**src/rtl/region_capture.sv**
```systemverilog
// Region RAM writer: converts a fixed window of the incoming RGB stream to 8-bit
// gray and writes it in raster order, one frame per capture request.
module region_capture #(
    parameter logic [11:0] WIN_X  = 12'd10,
    parameter logic [11:0] WIN_Y  = 12'd318,
    parameter logic [11:0] WIN_W  = 12'd64,
    parameter logic [11:0] WIN_H  = 12'd64,
    parameter int          ADDR_W = 12
) (
    input  logic              pclk,
    input  logic              rst_n,
    input  logic              i_hs,
    input  logic              i_vs,
    input  logic              i_de,
    input  logic [23:0]       i_data,
    input  logic              i_capture_req,
    input  logic              i_continuous,
    output logic              o_busy,
    output logic              o_done,
    output logic              o_incomplete,
    output logic              o_wr_en,
    output logic [ADDR_W-1:0] o_wr_addr,
    output logic [7:0]        o_wr_data
);

    localparam int CNT_W   = ADDR_W + 1;
    localparam int TOTAL_I = int'(WIN_W) * int'(WIN_H);
    localparam logic [CNT_W-1:0] TOTAL    = CNT_W'(TOTAL_I);
    localparam logic [CNT_W-1:0] TOTAL_M1 = CNT_W'(TOTAL_I - 1);

    // Window bounds are widened to 13 bits so WIN_X + WIN_W - 1 cannot overflow.
    localparam logic [12:0] X_LO = {1'b0, WIN_X};
    localparam logic [12:0] X_HI = {1'b0, WIN_X} + {1'b0, WIN_W} - 13'd1;
    localparam logic [12:0] Y_LO = {1'b0, WIN_Y};
    localparam logic [12:0] Y_HI = {1'b0, WIN_Y} + {1'b0, WIN_H} - 13'd1;

    typedef enum logic [1:0] {
        ST_IDLE    = 2'd0,
        ST_ARMED   = 2'd1,
        ST_CAPTURE = 2'd2,
        ST_DONE    = 2'd3
    } state_t;

    state_t            state_reg, state_next;
    logic              cap_start, end_full, end_short;

    logic              vs_d0_reg, vs_d1_reg, de_d_reg;
    logic              hs_d0_reg, hs_d1_reg;
    logic [11:0]       x_reg, y_reg;
    logic              fs, in_win, hit;

    logic              hit_s1_reg;
    logic              wr_en_reg;
    logic [ADDR_W-1:0] wr_addr_reg;
    logic [7:0]        wr_data_reg;
    logic [CNT_W-1:0]  wr_cnt_reg, iss_cnt_reg;
    logic              busy_reg, done_reg, incomplete_reg;
    logic [17:0]       gray_sum;
    logic              unused_hs;

    assign fs = vs_d1_reg & ~vs_d0_reg;

    // hsync is only carried through the input registers, it never steers anything.
    assign unused_hs = hs_d1_reg;

    // Raster position of the pixel currently on i_data.
    always_ff @(posedge pclk or negedge rst_n) begin
        if (!rst_n) begin
            vs_d0_reg <= 1'b0;
            vs_d1_reg <= 1'b0;
            de_d_reg  <= 1'b0;
            hs_d0_reg <= 1'b0;
            hs_d1_reg <= 1'b0;
            x_reg     <= 12'd0;
            y_reg     <= 12'd0;
        end else begin
            vs_d0_reg <= i_vs;
            vs_d1_reg <= vs_d0_reg;
            de_d_reg  <= i_de;
            hs_d0_reg <= i_hs;
            hs_d1_reg <= hs_d0_reg;
            if (!i_de) begin
                x_reg <= 12'd0;
            end else if (x_reg != 12'hFFF) begin
                x_reg <= x_reg + 12'd1;
            end
            if (fs) begin
                y_reg <= 12'd0;
            end else if (de_d_reg && !i_de && (y_reg != 12'hFFF)) begin
                y_reg <= y_reg + 12'd1;
            end
        end
    end

    assign in_win = ({1'b0, x_reg} >= X_LO) && ({1'b0, x_reg} <= X_HI) &&
                    ({1'b0, y_reg} >= Y_LO) && ({1'b0, y_reg} <= Y_HI);
    assign hit    = (state_reg == ST_CAPTURE) && i_de && in_win && (iss_cnt_reg < TOTAL);

    always_ff @(posedge pclk or negedge rst_n) begin
        if (!rst_n) begin
            state_reg <= ST_IDLE;
        end else begin
            state_reg <= state_next;
        end
    end

    // Completion is judged on writes actually issued, so pipelined pixels land first.
    always_comb begin
        state_next = state_reg;
        cap_start  = 1'b0;
        end_full   = 1'b0;
        end_short  = 1'b0;
        case (state_reg)
            ST_IDLE: begin
                if (i_capture_req) begin
                    state_next = ST_ARMED;
                end
            end
            ST_ARMED: begin
                if (fs) begin
                    state_next = ST_CAPTURE;
                    cap_start  = 1'b1;
                end
            end
            ST_CAPTURE: begin
                if (wr_en_reg && (wr_cnt_reg == TOTAL_M1)) begin
                    state_next = ST_DONE;
                    end_full   = 1'b1;
                end else if (fs) begin
                    state_next = ST_DONE;
                    end_short  = 1'b1;
                end
            end
            ST_DONE: begin
                state_next = i_continuous ? ST_ARMED : ST_IDLE;
            end
            default: begin
                state_next = ST_IDLE;
            end
        endcase
    end

    // Stage 1: one weighted product per colour channel (B=0, G=1, R=2).
    genvar gi;
    generate
        for (gi = 0; gi < 3; gi++) begin : g_mul
            localparam logic [7:0] COEF = (gi == 2) ? 8'd77 : ((gi == 1) ? 8'd150 : 8'd29);
            logic [15:0] prod_reg;
            always_ff @(posedge pclk or negedge rst_n) begin
                if (!rst_n) begin
                    prod_reg <= 16'd0;
                end else begin
                    prod_reg <= {8'd0, i_data[8*gi +: 8]} * {8'd0, COEF};
                end
            end
        end
    endgenerate

    assign gray_sum = {2'b00, g_mul[0].prod_reg} + {2'b00, g_mul[1].prod_reg} +
                      {2'b00, g_mul[2].prod_reg};

    always_ff @(posedge pclk or negedge rst_n) begin
        if (!rst_n) begin
            hit_s1_reg     <= 1'b0;
            wr_en_reg      <= 1'b0;
            wr_data_reg    <= 8'd0;
            wr_addr_reg    <= '0;
            wr_cnt_reg     <= '0;
            iss_cnt_reg    <= '0;
            busy_reg       <= 1'b0;
            done_reg       <= 1'b0;
            incomplete_reg <= 1'b0;
        end else begin
            hit_s1_reg  <= hit;
            wr_en_reg   <= hit_s1_reg;
            wr_data_reg <= 8'(gray_sum >> 8);
            if (cap_start) begin
                wr_addr_reg <= '0;
                wr_cnt_reg  <= '0;
                iss_cnt_reg <= '0;
            end else begin
                if (wr_en_reg) begin
                    wr_addr_reg <= wr_addr_reg + ADDR_W'(1);
                    wr_cnt_reg  <= wr_cnt_reg + CNT_W'(1);
                end
                if (hit) begin
                    iss_cnt_reg <= iss_cnt_reg + CNT_W'(1);
                end
            end
            if (end_full) begin
                incomplete_reg <= 1'b0;
            end else if (end_short) begin
                incomplete_reg <= 1'b1;
            end
            busy_reg <= (state_next != ST_IDLE);
            done_reg <= (state_next == ST_DONE);
        end
    end

    assign o_busy       = busy_reg;
    assign o_done       = done_reg;
    assign o_incomplete = incomplete_reg;
    assign o_wr_en      = wr_en_reg;
    assign o_wr_addr    = wr_addr_reg;
    assign o_wr_data    = wr_data_reg;

endmodule

```
**config.mk**
```make
export PLATFORM = ihp-sg13g2
export DESIGN_NAME = region_capture
export DESIGN_NICKNAME = d
export VERILOG_FILES = /design/src/rtl/region_capture.sv
export SDC_FILE = /design/constraint.sdc
export NUM_CORES = 1
export LEC_CHECK = 0
export BUFFER_PORTS_ARGS = -buffer_cell sg13g2_buf_2
export CAP_MARGIN = 20
export CORE_ASPECT_RATIO = 1.4
export CORE_MARGIN = 22
export CORE_UTILIZATION = 50
export DETAILED_ROUTE_END_ITERATION = 12
export PLACE_DENSITY = 0.8
export REMOVE_ABC_BUFFERS = 1
export SKIP_LAST_GASP = 1
export SYNTH_ARGS = -nofsm -noshare
export SYNTH_HDL_FRONTEND = slang
export SYNTH_SLANG_ARGS = --single-unit
```
**constraint.sdc**
```tcl
create_clock -name pclk -period 3.01 [get_ports pclk]
set_clock_uncertainty 0.05 [all_clocks]
set_input_delay 0.4515 -clock pclk [delete_from_list [all_inputs] [get_ports pclk]]
set_output_delay 0.4515 -clock pclk [all_outputs]
set_load 0.1 [all_outputs]
```
**ihp-sg13g2_excerpts/config.mk**
```make
# From ihp-sg13g2/config.mk (excerpt)
# A value set with ?= is a default, which the design's own settings replace.
export DONT_USE_CELLS += \
sg13g2_lgcp_1 \
sg13g2_sighold \
sg13g2_slgcp_1 \
sg13g2_dfrbp_2
export MIN_ROUTING_LAYER    ?= Metal2
export MAX_ROUTING_LAYER    ?= Metal5
```
**ihp-sg13g2_excerpts/tech.lef**
```lef
# From ihp-sg13g2/lef/sg13g2_tech.lef (excerpt)
LAYER Metal2
  TYPE ROUTING ;
  DIRECTION VERTICAL ;
  PITCH 0.48 ;
  WIDTH 0.20 ;
END Metal2
LAYER Metal3
  TYPE ROUTING ;
  DIRECTION HORIZONTAL ;
  PITCH 0.42 ;
  WIDTH 0.20 ;
END Metal3
LAYER Metal4
  TYPE ROUTING ;
  DIRECTION VERTICAL ;
  PITCH 0.48 ;
  WIDTH 0.20 ;
END Metal4
LAYER Metal5
  TYPE ROUTING ;
  DIRECTION HORIZONTAL ;
  PITCH 0.42 ;
  WIDTH 0.20 ;
END Metal5
# From ihp-sg13g2/lef/sg13g2_stdcell.lef (excerpt)
SITE CoreSite
  CLASS CORE ;
  SIZE 0.48 BY 3.78 ;
END CoreSite
```
**ihp-sg13g2_excerpts/setRC.tcl**
```tcl
# From ihp-sg13g2/setRC.tcl (excerpt)
# kohm/um and pF/um, for estimates until the routed wires are extracted.
set_layer_rc -layer Metal2 -resistance 2.53519E-03 -capacitance 1.69121E-04
set_layer_rc -layer Metal3 -resistance 1.54329E-03 -capacitance 1.82832E-04
set_layer_rc -layer Metal4 -resistance 6.31424E-04 -capacitance 1.66454E-04
set_layer_rc -layer Metal5 -resistance 6.84051E-04 -capacitance 8.57431E-05
set_wire_rc -signal -resistance 2.07259E-03 -capacitance 1.73072E-04
set_wire_rc -clock -resistance 2.48603E-03 -capacitance 1.44812E-04
```
**ihp-sg13g2_excerpts/cells.lib**
```liberty
/* An excerpt, not the whole library; the values are those that the flow read. It holds, for a
   selection of cell families, the type with the most total area after synthesis of the first run.
   It also covers part of the worst setup path after layout of the first run. Some of that path's
   arcs have their delay table, with only the index points near the path's slews and loads. Of an
   arc's conditions, only those that set its delay on the path are kept. Other cells, attributes and
   tables are omitted. */
/* ihp-sg13g2/lib/sg13g2_stdcell_typ_1p20V_25C.lib */
library (sg13g2_stdcell_typ_1p20V_25C) {
  delay_model : table_lookup;
  capacitive_load_unit (1,pf);
  leakage_power_unit : "1pW";
  time_unit : "1ns";
  voltage_unit : "1V";
  nom_temperature : 25;
  nom_voltage : 1.2;
  operating_conditions (sg13g2_stdcell_typ_1p20V_25C) {
    process : 1;
    temperature : 25;
    voltage : 1.2;
  }
  lu_table_template (TIMING_DELAY_7x7ds1) {
    variable_1 : input_net_transition;
    variable_2 : total_output_net_capacitance;
  }
  cell (sg13g2_a221oi_1) {
    area : 14.5152;
    pin (Y) {
      direction : "output";
      function : "!((A1*A2)+(B1*B2)+C1)";
      max_capacitance : 0.3;
      timing () {
        related_pin : "B1";
        timing_sense : negative_unate;
        timing_type : combinational;
        when : "(A1 * !A2 * B2 * !C1)";
        cell_rise (TIMING_DELAY_7x7ds1) {
          index_1 ("0.0966, 0.174, 0.3294");
          index_2 ("0.001, 0.0234");
          values ( \
            "0.122105, 0.32595", \
            "0.141586, 0.351917", \
            "0.169938, 0.40228" \
          );
        }
      }
    }
    pin (A1) {
      direction : "input";
      capacitance : 0.00296655;
    }
    pin (A2) {
      direction : "input";
      capacitance : 0.00300247;
    }
    pin (B1) {
      direction : "input";
      capacitance : 0.00292453;
    }
    pin (B2) {
      direction : "input";
      capacitance : 0.00302059;
    }
    pin (C1) {
      direction : "input";
      capacitance : 0.0028559;
    }
  }
  cell (sg13g2_dfrbpq_1) {
    area : 48.9888;
    cell_leakage_power : 510.516;
    pin (Q) {
      direction : "output";
      function : "IQ";
      max_capacitance : 0.3;
      timing () {
        related_pin : "CLK";
        timing_sense : non_unate;
        timing_type : rising_edge;
        cell_rise (TIMING_DELAY_7x7ds1) {
          index_1 ("0.0186, 0.0966, 0.174");
          index_2 ("0.001, 0.0234, 0.039");
          values ( \
            "0.156312, 0.221556, 0.264872", \
            "0.193883, 0.259702, 0.303134", \
            "0.219552, 0.28525, 0.328671" \
          );
        }
      }
    }
    pin (CLK) {
      direction : "input";
      capacitance : 0.00276968;
    }
    pin (D) {
      direction : "input";
      capacitance : 0.00141962;
    }
    pin (RESET_B) {
      direction : "input";
      capacitance : 0.00508666;
    }
    ff (IQ,IQN) {
      clear : "RESET_B'";
      clocked_on : "CLK";
      next_state : "D";
    }
  }
  cell (sg13g2_nand3_1) {
    area : 9.072;
    pin (Y) {
      direction : "output";
      function : "!(A*B*C)";
      max_capacitance : 0.3;
      timing () {
        related_pin : "C";
        timing_sense : negative_unate;
        timing_type : combinational;
        cell_fall (TIMING_DELAY_7x7ds1) {
          index_1 ("0.0186, 0.0966, 0.174");
          index_2 ("0.001, 0.0234");
          values ( \
            "0.0571511, 0.192513", \
            "0.0828929, 0.223763", \
            "0.099889, 0.250183" \
          );
        }
      }
    }
    pin (A) {
      direction : "input";
      capacitance : 0.00287977;
    }
    pin (B) {
      direction : "input";
      capacitance : 0.00300949;
    }
    pin (C) {
      direction : "input";
      capacitance : 0.00297917;
    }
  }
  cell (sg13g2_nor2_1) {
    area : 7.2576;
    cell_leakage_power : 82.9235;
    pin (Y) {
      direction : "output";
      function : "!(A+B)";
      max_capacitance : 0.3;
    }
    pin (A) {
      direction : "input";
      capacitance : 0.00304068;
    }
    pin (B) {
      direction : "input";
      capacitance : 0.00291906;
    }
  }
  cell (sg13g2_xnor2_1) {
    area : 14.5152;
    cell_leakage_power : 194.767;
    pin (Y) {
      direction : "output";
      function : "!(A^B)";
      max_capacitance : 0.3;
    }
    pin (A) {
      direction : "input";
      capacitance : 0.00562179;
    }
    pin (B) {
      direction : "input";
      capacitance : 0.00508831;
    }
  }
  cell (sg13g2_xor2_1) {
    area : 14.5152;
    pin (X) {
      direction : "output";
      function : "(A^B)";
      max_capacitance : 0.3;
      timing () {
        related_pin : "A";
        timing_sense : positive_unate;
        timing_type : combinational;
        when : "!B";
        cell_rise (TIMING_DELAY_7x7ds1) {
          index_1 ("0.0186, 0.0966");
          index_2 ("0.001, 0.0234, 0.039");
          values ( \
            "0.0718354, 0.20564, 0.296091", \
            "0.108702, 0.241829, 0.332504" \
          );
        }
      }
    }
    pin (A) {
      direction : "input";
      capacitance : 0.00574527;
    }
    pin (B) {
      direction : "input";
      capacitance : 0.00513561;
    }
  }
}
```
# Use of the excerpt's cells after synthesis of the first run
# lib_cell n total_area_um2
set synth_cells_by_type {}
lappend synth_cells_by_type {dfrbpq_1 123 6025.6}
lappend synth_cells_by_type {xnor2_1 123 1785.4}
lappend synth_cells_by_type {nor2_1 152 1103.2}
lappend synth_cells_by_type {xor2_1 52 754.8}
lappend synth_cells_by_type {nand3_1 40 362.9}
lappend synth_cells_by_type {a221oi_1 16 232.2}
lappend synth_cells_by_type {{other types (26)} 607 5420.5}
lappend synth_cells_by_type {total 1113 15684.6}

# Slew, load and delay along the final worst setup path of the first run
# Loads are pin plus wire capacitance. Wire resistance can move a delay away from a plain table lookup.
dict set report layout_path_start {
  path_kind {register -> register}
  launch_clk_at_ns 0.3592
}
# lib_cell arc edge_in_out input_wire_delay_ns input_slew_ns fanout load_pF arc_delay_ns t_out_ns
set layout_arcs {}
lappend layout_arcs {dfrbpq_1 CLK->Q rise->rise 0.0000 0.0215 3 0.0172 0.2049 0.5641}
lappend layout_arcs {xor2_1 A->X rise->rise 0.0001 0.0777 3 0.0165 0.1920 0.7562}
lappend layout_arcs {or2_1 A->X rise->rise 0.0002 0.1604 1 0.0041 0.1225 0.8788}
lappend layout_arcs {nand3_1 C->Y rise->fall 0.0000 0.0316 1 0.0056 0.0896 0.9685}
lappend layout_arcs {o21ai_1 A1->Y fall->rise 0.0000 0.0728 6 0.0277 0.2752 1.2437}
lappend layout_arcs {a221oi_1 B2->Y rise->fall 0.0007 0.2964 1 0.0060 0.1530 1.3974}
lappend layout_arcs {or4_1 B->X fall->fall 0.0001 0.1062 4 0.0189 0.2799 1.6774}
lappend layout_arcs {o21ai_1 A1->Y fall->rise 0.0003 0.0960 5 0.0241 0.2603 1.9380}
lappend layout_arcs {nand3_1 A->Y rise->fall 0.0002 0.2624 2 0.0076 0.1532 2.0914}
lappend layout_arcs {a221oi_1 B1->Y fall->rise 0.0001 0.1196 2 0.0138 0.2458 2.3373}
lappend layout_arcs {a22oi_1 A1->Y rise->fall 0.0002 0.2313 4 0.0148 0.1895 2.5269}
lappend layout_arcs {nand4_1 D->Y fall->rise 0.0001 0.1400 1 0.0044 0.0916 2.6187}
lappend layout_arcs {nand4_1 B->Y rise->fall 0.0000 0.0643 1 0.0062 0.1286 2.7474}
lappend layout_arcs {xnor2_1 A->Y fall->fall 0.0000 0.1103 1 0.0032 0.1206 2.8680}
dict set report layout_capture {
  arrival_ns 2.8680
  required_ns 3.1988
  slack_ns 0.3308
}

==> impl_metrics.toml, run 1 <==
[setup_path]
required_ps = 3200
r2r-start = "g_mul[1].prod_reg[2]$_DFF_PN0_"
crit_path_end_kind = "flop"
path_class = "reg2reg"
cp-start-kind = "flop"
startpoint = "g_mul[1].prod_reg[2]$_DFF_PN0_"
cp_max_fo = 6
arrival_ps = 2870

[final_layout]
fin_util_pct = 56.7
fin_cells = 1219
postLayoutCellArea_mm2 = 0.0176
syn2layout_area_growth_pct = 12.2
nets = 1247
nFillCells = 1714
drive_gt1_share_pct = 8.86
largest_reg_flops = 43
n_antenna_cell = 0

[timing]
tightest_slew_ps = 358
period_minus_slack_ps = 2680
setup_viol = 0
post-route-period-util_pct = 89.0
drv_fanout = 1
rsz0062_at_grt = "no"
tns_ps = 0
fmax_mhz = 373
relSlewSlack_pct = 85.7
finalHoldViolCount = 0
slew_violations = 0
setup_slack_ps = 331

[synthesis]
yosys_most_used_dff = "dfrbpq_1"
synth_comb_area_leader = "simple AND/OR/NAND/NOR gates"
syn_area_mm2 = 0.0157
yosys.area.top_type = "dfrbpq_1"
ys_types = 32
yosys_warnings = 1
synth.ff_latch_count = 123
synth_xor_area_share_pct = 16.2
synthMuxAreaShare_pct = 1.28
synth_seq_area_share_pct = 38.4
synth-simple-area-share_pct = 23.3
synth_top_area_share_pct = 38.4
synth.area.top_cells = "dfrbpq_1, xnor2_1, nor2_1, o21ai_1, xor2_1"
synth_area_per_cell_um2 = 14.1
synth_compound_area_share_pct = 15.1
synthesis.instances = 1113

[clock_network]
ctsLongestPathBuffers = 3
cts_made_buffers = 49
postCtsHoldBufs = 0
clkTransAtPathRegs_ps = 20
h-tree-depth = 5
cts_resized = 0
postCtsSetupRepairBufs = 0
root_buffer = "buf_8"
clock_sinks = 123
cts_tree = "built"
clock_latency_ps = 360

[grt]
grt_max_degree = 17
first_global_vias = 7329
overflow = 0
grt_pass1_wl_um = 44100
busiest_layer = "Metal2"
gr-usage-metal3_pct = 9.49
grtUsageTotal_pct = 7.42
grt_util_metal4_pct = 0.143
gr-usage-metal2_pct = 21.3
antenna_found_initial = 1

[power_and_ir_drop]
power.leakage_uw = 0.938
ir_drop_v = 0.00398
powerDensity_mw_per_mm2 = 382

[floorplan]
die_h_um = 254
pin_count = 55
die-area_mm2 = 0.0491
std_cell_rows = 55
die_w_um = 194
tap_cells = 0
start_util_pct = 50.5
coreArea_mm2 = 0.0310

[hold_path]
worstHoldPathType = "in2reg"
hold_start = "i_vs"

[outcome]
outcome = "complete, but fails checks"
violations = "fanout limit"

[placed_design]
dp_slack_ps = 356
numPortBuffers = 53
globalplace.congestion = 0.504
dp_hpwl_um = 20200
dpl.cell_count = 1165
place_area_mm2 = 0.0161

[detailed_routing]
drtPass1Iterations = 4
drcViolationCount = 0
ant_nets = 0
wirelength_um = 26300
vias = 7564
wl_per_cell_um = 21.6
via_per_inst = 6.21
drt_iter0_markers = 419

[run]
maxCapViolCount = 0
-- area by class of cell --
cell class | instances | area [um2] | share of cell area (%)
Clock buffer | 49 | 1500 | 8.55
Timing Repair Buffer | 125 | 1000 | 5.70
Inverter | 48 | 263 | 1.49
Sequential cell | 123 | 6030 | 34.2
Clock inverter | 5 | 27.2 | 0.155
Multi-Input combinational cell | 869 | 8780 | 49.9
-- Yosys cell counts (14+ instances only) --
| cell | instances |
|---|---|
| a21o_1 | 14 |
| nand2b_1 | 16 |
| nand3_1 | 40 |
| inv_1 | 47 |
| nor2b_1 | 25 |
| or2_1 | 14 |
| o21ai_1 | 103 |
| a22oi_1 | 24 |
| nor2_1 | 152 |
| xor2_1 | 52 |
| nand4_1 | 15 |
| dfrbpq_1 | 123 |
| xnor2_1 | 123 |
| buf_1 | 61 |
| nand2_1 | 101 |
| a21oi_1 | 80 |
| a221oi_1 | 16 |
| nor3_1 | 23 |
| and2_1 | 37 |
-- routing by layer --
metal | wire (um) | up-vias | share of wire, %
Metal5 | 0 | - | 0
Metal4 | 1030 | 0 | 3.9
Metal3 | 9650 | 163 | 37
Metal2 | 15700 | 3377 | 59
Metal1 | - | 4024 | -
-- kinds of logic (layout without fill, tap and decap cells) --
logic type      count (synthesis)  after routing
flops                         123            123
compound gates                240            240
buf+inv                       121            227
mux                            10             10
xor+xnor                      175            175
simple gates                  444            444
-- placed cells by master (no fill, tap or decap), drive strengths merged, types with 40 or more instances in the layout --
master	count
buf	174
nor2	154
xnor2	123
dfrbpq	123
o21ai	103
nand2	101
a21oi	83
inv	53
xor2	52
nand3	40
-- where the power goes --
| part | total (uW) | internal, uW | switching, uW |
|---|---|---|---|
| registers | 2660 | 2540 | 122 |
| logic | 1880 | 692 | 1190 |
| clock network | 2170 | 1580 | 598 |
-- worst paths after layout --
| kind | endpoint | cells past startpoint | slack, ps |
|---|---|---|---|
| setup / recovery | o_wr_data[7]$_DFF_PN0_ | 13 | 330 |
| hold / removal | vs_d0_reg$_DFF_PN0_ | 1 | 130 |
| setup reg to reg | o_wr_data[7]$_DFF_PN0_ | 13 | 330 |
| hold reg to reg | o_wr_en$_DFF_PN0_ | 0 | 150 |
| max in group asynchronous | g_mul[2].prod_reg[4]$_DFF_PN0_ | 4 | 1920 |
| min in group asynchronous | wr_cnt_reg[1]$_DFFE_PN0P_ | 1 | 270 |
-- critical path: stages (launching register included) --
cell and delay (ps):
dfrbpq_1 200, xor2_1 190, or2_1 120, nand3_1 90
o21ai_1 280, a221oi_1 150, or4_1 280, o21ai_1 260
nand3_1 150, a221oi_1 250, a22oi_1 190, nand4_1 90
nand4_1 130, xnor2_1 120
-- metrics by stage --
step / hold slack (ps) / power [uW]
floorplan: 134 / 4090
global placement: 146 / 4510
detailed placement: 146 / 4550
CTS: 108 / 6760
global route: 93.4 / 7070
finish: 127 / 6720
(Power assumes the default switching activity.)
==> run 2, diff against run 1 <==
- ABC_AREA: default -> 1
==> run 2 against run 1 <==
  * The flow still finishes with violations (fanout limit)
  * Synthesized cell count decreased by 7.0%
  * Power decreased by 0.43%
  * Utilization increased by 0.82 points
  * Count of clock-buffer cells in the layout unchanged
  * First-iteration DRC count decreased by 44%
  * Non-clock buffer count decreased by 45
  * Critical endpoint is now x_reg[4]$_DFFE_PN0P_
  * Critical path depth increased by 3
==> impl_metrics.toml, run 2 <==
[synthesis]
synth.area.top_cells = "dfrbpq_1, nand2_1, xnor2_1, nor2_1, xor2_1"
synth_seq_area_share_pct = 42.3
yosys.area.top_type = "dfrbpq_1"
synth_xor_area_share_pct = 13.5
synth_area_per_cell_um2 = 13.8
synth.most_common_cell = "nand2_1"
ys_types = 33
synth.ff_latch_count = 123
synthMuxAreaShare_pct = 0
yosys_most_used_dff = "dfrbpq_1"
yosys_warnings = 1
syn_area_mm2 = 0.0142
synth_compound_area_share_pct = 8.13
synth_common_cells = "nand2_1, inv_1, nor2_1"
synth_comb_area_leader = "simple AND/OR/NAND/NOR gates"
synthesis.instances = 1035
synth_top_area_share_pct = 42.3
synth-simple-area-share_pct = 27.3

[placed_design]
numPortBuffers = 53
globalplace.congestion = 0.484
dp_hpwl_um = 16500
dp_slack_ps = 758

[setup_path]
required_ps = 3190
cp_max_fo = 8
path_class = "reg2reg"
cp-start-kind = "flop"
arrival_ps = 2120
crit_path_end_kind = "flop"

[detailed_routing]
drtPass1Iterations = 4
drt_iter0_markers = 233
vias = 6137
wirelength_um = 21100
via_per_inst = 5.37
wl_per_cell_um = 18.5
drcViolationCount = 0
ant_nets = 0

[clock_network]
h-tree-depth = 5
postCtsSetupRepairBufs = 0
clkTransAtPathRegs_ps = 20
cts_made_buffers = 49
postCtsHoldBufs = 0
clock_sinks = 123
cts_resized = 0
cts_tree = "built"
root_buffer = "buf_8"
clock_latency_ps = 370
ctsLongestPathBuffers = 3

[final_layout]
layout_common_cells = "nand2_1, inv_1, nor2_1"
final_common_cell = "nand2_1"
syn2layout_area_growth_pct = 12.9
drive_gt1_share_pct = 13.0
fin_util_pct = 57.5
n_antenna_cell = 0
nets = 1170
largest_reg_flops = 43

[hold_path]
worstHoldPathType = "in2reg"

[grt]
grtUsageTotal_pct = 6.56
first_global_vias = 6097
overflow = 0
grt_pass1_wl_um = 35300
grt_max_degree = 17
antenna_found_initial = 0

[floorplan]
die-area_mm2 = 0.0455
pin_count = 55
coreArea_mm2 = 0.0279
die_w_um = 187
tap_cells = 0
start_util_pct = 51.0
die_h_um = 244
std_cell_rows = 52

[timing]
setup_viol = 0
period_minus_slack_ps = 1940
drv_fanout = 1
relSlewSlack_pct = 82.8
setup_slack_ps = 1070
fmax_mhz = 516
finalHoldViolCount = 0
tns_ps = 0
slew_violations = 0
rsz0062_at_grt = "no"
post-route-period-util_pct = 64.4
tightest_slew_ps = 431

[power_and_ir_drop]
fin_total_pwr_uw = 6690
power.leakage_uw = 0.840
ir_drop_v = 0.00465
powerDensity_mw_per_mm2 = 416

[outcome]
violations = "fanout limit"
outcome = "complete, but fails checks"

[run]
maxCapViolCount = 0
[run 2: changes by cell type after synthesis, sizes merged, moves of 12 or more]
| cell | delta |
|---|---|
| and2 | -31 |
| or2 | -13 |
| o21ai | -43 |
| a21oi | -36 |
| a221oi | -15 |
| inv | +107 |
| nor2 | -23 |
| nand4 | -12 |
| xnor2 | -46 |
| buf | -46 |
| nand2b | +14 |
| nand2 | +82 |
| nor3 | +29 |
| a22oi | -15 |
[run 2: path summary, 6_finish.rpt]
path,slack [ps],endpoint,startpoint,depth (start not counted)
hold / removal,120,vs_d0_reg$_DFF_PN0_,i_vs,1
setup / recovery,1070,x_reg[4]$_DFFE_PN0P_,x_reg[0]$_DFFE_PN0P_,16
max in group asynchronous,1910,o_wr_addr[2]$_DFFE_PN0P_,rst_n,4
hold reg to reg,160,vs_d1_reg$_DFF_PN0_,vs_d0_reg$_DFF_PN0_,0
min in group asynchronous,260,y_reg[9]$_DFFE_PN0P_,rst_n,1
setup reg to reg,1070,x_reg[4]$_DFFE_PN0P_,x_reg[0]$_DFFE_PN0P_,16
[run 2: critical path, stage by stage, from the launching register on]
cell and delay (ps):
dfrbpq_1 190, nand2_1 120, nor3_2 130, nand2_1 70, inv_1 60, nand2_1 70
nor2_1 120, inv_1 50, nor2_1 80, inv_1 60, nor2_1 100, inv_1 70
nor2b_2 80, nand2_1 90, inv_1 60, nand3_1 300, o21ai_1 100
[run 2: per-stage QoR]
stage,instance area [um2],cells,hold slack [ps]
final,16100,1142,124
after detailed placement,14500,1088,141
after global routing,16100,1142,69.0
after floorplan,13900,1008,134
after CTS,16100,1142,93.2
after global placement,14500,1088,140
[run 2: area by class of cell]
type	instances	area, um2
Clock inverter	5	27.2
Clock buffer	49	1500
Sequential cell	123	6030
Multi-Input combinational cell	730	6960
Timing Repair Buffer	80	679
Fill cell	1524	11900
Inverter	155	871
[run 2: kinds of logic after synthesis]
group	count (synthesis)
xor gates and xnor gates	132
buffers and inverters	182
and+or+nand+nor	476
AOI/OAI and AO/OA	122
DFF	123
[run 2: layer usage]
| layer | wire, um | vias to the layer above | global-route usage, % |
|---|---|---|---|
| Metal1 | - | 3526 | - |
| Metal2 | 13200 | 2538 | 19.1 |
| Metal3 | 7410 | 73 | 8.36 |
| Metal4 | 525 | 0 | 0.0299 |
| Metal5 | 0 | - | 0 |
[run 2: power breakdown]
group / internal, uW / switching [uW]
clock network: 1580 / 608
logic: 694 / 1090
registers: 2620 / 93.2
total: 4890 / 1800
==> run 3, diff against run 2 <==
- PLACE_DENSITY: 0.8 -> 0.83
- clock period: 3.01 -> 1.76 ns (I/O delays scaled with it)
==> run 3 against run 2 <==
  * The run ends with fanout limit, setup timing unresolved
  * Critical path depth grew 4
  * Setup slack lost 1100 ps
  * Combinational power grew 94%
  * Flip-flop and latch count is the same
  * Final area grew 12%
  * Count of clock-buffer cells in the layout is the same
  * First-iteration DRC count grew 55%
  * Critical endpoint is now iss_cnt_reg[12]$_DFFE_PN0P_
  * Die area is the same
  * Largest power group unchanged
  * Global-route usage grew 0.80 points
==> impl_metrics.toml, run 3 (synthesis gave the netlist of run 2 again) <==
[clock_network]
ctsLongestPathBuffers = 3
root_buffer = "buf_8"
clkTransAtPathRegs_ps = 20
clock_sinks = 123
cts_tree = "built"
cts_made_buffers = 49
clock_latency_ps = 360
h-tree-depth = 5

[timing]
setup_slack_ps = -18.2
setup_viol = 2
post-route-period-util_pct = 101
finalHoldViolCount = 0
drv_fanout = 1
relSlewSlack_pct = 90.8
period_minus_slack_ps = 1780
tightest_slew_ps = 230
rsz0062_at_grt = "yes"
fmax_mhz = 562
slew_violations = 0

[floorplan]
pin_count = 55
std_cell_rows = 52
die-area_mm2 = 0.0455
start_util_pct = 51.0
coreArea_mm2 = 0.0279
die_h_um = 244
tap_cells = 0
die_w_um = 187

[placed_design]
place_area_mm2 = 0.0160
globalplace.congestion = 0.482
dpl.cell_count = 1289
dp_hpwl_um = 17900
dp_slack_ps = -141
numPortBuffers = 53

[outcome]
violations = "fanout limit, setup timing"
outcome = "complete, but fails checks"

[final_layout]
multi_input_area_mm2 = 0.00714
largest_reg_flops = 43
layout_common_cells = "buf_1, nand2_1, inv_1"
postLayoutCellArea_mm2 = 0.0180
nets = 1397
nFillCells = 1356
drive_gt1_share_pct = 16.1
fin_cells = 1369
regArea_mm2 = 0.00604
syn2layout_area_growth_pct = 26.3
n_antenna_cell = 0
fin_util_pct = 64.4
final_common_cell = "buf_1"

[setup_path]
startpoint = "y_reg[2]$_DFFE_PN0P_"
crit_path_end_kind = "flop"
crit_end = "iss_cnt_reg[12]$_DFFE_PN0P_"
r2r_setup_slack_ps = -20
r2r-start = "y_reg[2]$_DFFE_PN0P_"
required_ps = 1940
r2r.worst_path.cells = 20
arrival_ps = 1960
r2r_end = "iss_cnt_reg[12]$_DFFE_PN0P_"
cp-start-kind = "flop"
path_class = "reg2reg"
cp_max_fo = 3

[power_and_ir_drop]
fin_total_pwr_uw = 11900
powerDensity_mw_per_mm2 = 662
p_comb_share_pct = 29.2
pwr-share-clk_pct = 31.5
p_seq_share_pct = 39.4
ir_drop_v = 0.0143
switching_share_pct = 27.5
power.switching_uw = 3270
p_int_uw = 8630
power.leakage_uw = 0.756

[detailed_routing]
drcViolationCount = 0
wl_per_cell_um = 18.0
drt_iter0_markers = 360
wirelength_um = 24700
vias = 7165
drtPass1Iterations = 4
via_per_inst = 5.23
ant_nets = 0

[hold_path]
worstHoldPathType = "in2reg"
hold_start = "i_data[0]"

[grt]
grt_pass1_wl_um = 39500
first_global_vias = 6813
overflow = 0
antenna_found_initial = 0
grtUsageTotal_pct = 7.36
grt_max_degree = 17

[run]
maxCapViolCount = 0
run 3: what timing repair did:
item                                    4_1_cts  5_1_grt
gates resized for setup                      12       57
endpoints found under the hold margin         1        0
hold buffers                                  1        0
endpoints found under the setup margin        9       31
pin swaps                                     3       19
setup buffers                                10       17
run 3: layout make-up:
cell class	instances	share of cell area, %
inverter	155	5.01
sequential	123	33.6
timing repair buffer	307	13.1
clock buffer	49	8.37
clock inverter	5	0.151
multi-input combinational	730	39.7
run 3: stage by stage:
| step | TNS (ps) | hold slack (ps) |
|---|---|---|
| 6_report | -33.6 | 51.1 |
| 5_1_grt | -1620 | 36.8 |
| 4_1_cts | 0 | 29.0 |
| 3_5_place_dp | -1830 | 151 |
| 3_3_place_gp | -853 | 149 |
| 2_1_floorplan | -12870 | 134 |
run 3: layer usage:
metal   routed length [um]  track usage, %  vias to the layer above
Metal5                   0               0                        -
Metal4                1400           0.209                        0
Metal3                8080            9.06                      210
Metal2               15200            21.7                     2978
Metal1                   -               -                     3977
run 3: how the worst min path moves through the flow:
stage	to	slack [ps]	depth (start not counted)
finish	g_mul[0].prod_reg[0]$_DFF_PN0_	50	2
global route	g_mul[0].prod_reg[0]$_DFF_PN0_	40	2
CTS	g_mul[0].prod_reg[0]$_DFF_PN0_	30	2
detailed placement	o_wr_en$_DFF_PN0_	150	0
global placement	vs_d1_reg$_DFF_PN0_	150	0
floorplan	o_wr_en$_DFF_PN0_	130	0
run 3: power by group through the flow:
| stage | registers [uW] | clock network, uW | logic, uW |
|---|---|---|---|
| 2_1_floorplan | 5010 | 0 | 2110 |
| 3_3_place_gp | 4680 | 0 | 3200 |
| 3_5_place_dp | 4700 | 0 | 3270 |
| 4_1_cts | 4680 | 3780 | 3310 |
| 5_1_grt | 4720 | 3930 | 3880 |
| 6_report | 4680 | 3740 | 3470 |
run 3: critical path, cell delays in order (launching register included):
cell      delay, ps
dfrbpq_1        180
nand3_1         100
nor2_2          110
inv_2            50
nand2_2          30
nand4_1         140
nor2_1          100
nand2_2          70
nor2_2           80
nand2_2          60
inv_2            40
nand2_2          40
inv_2            30
nand2_2          50
nor2b_2          70
nand2_2          60
nor2b_2          70
nand2_2          70
nor2b_2          90
nand2_2          90
a21oi_2          60
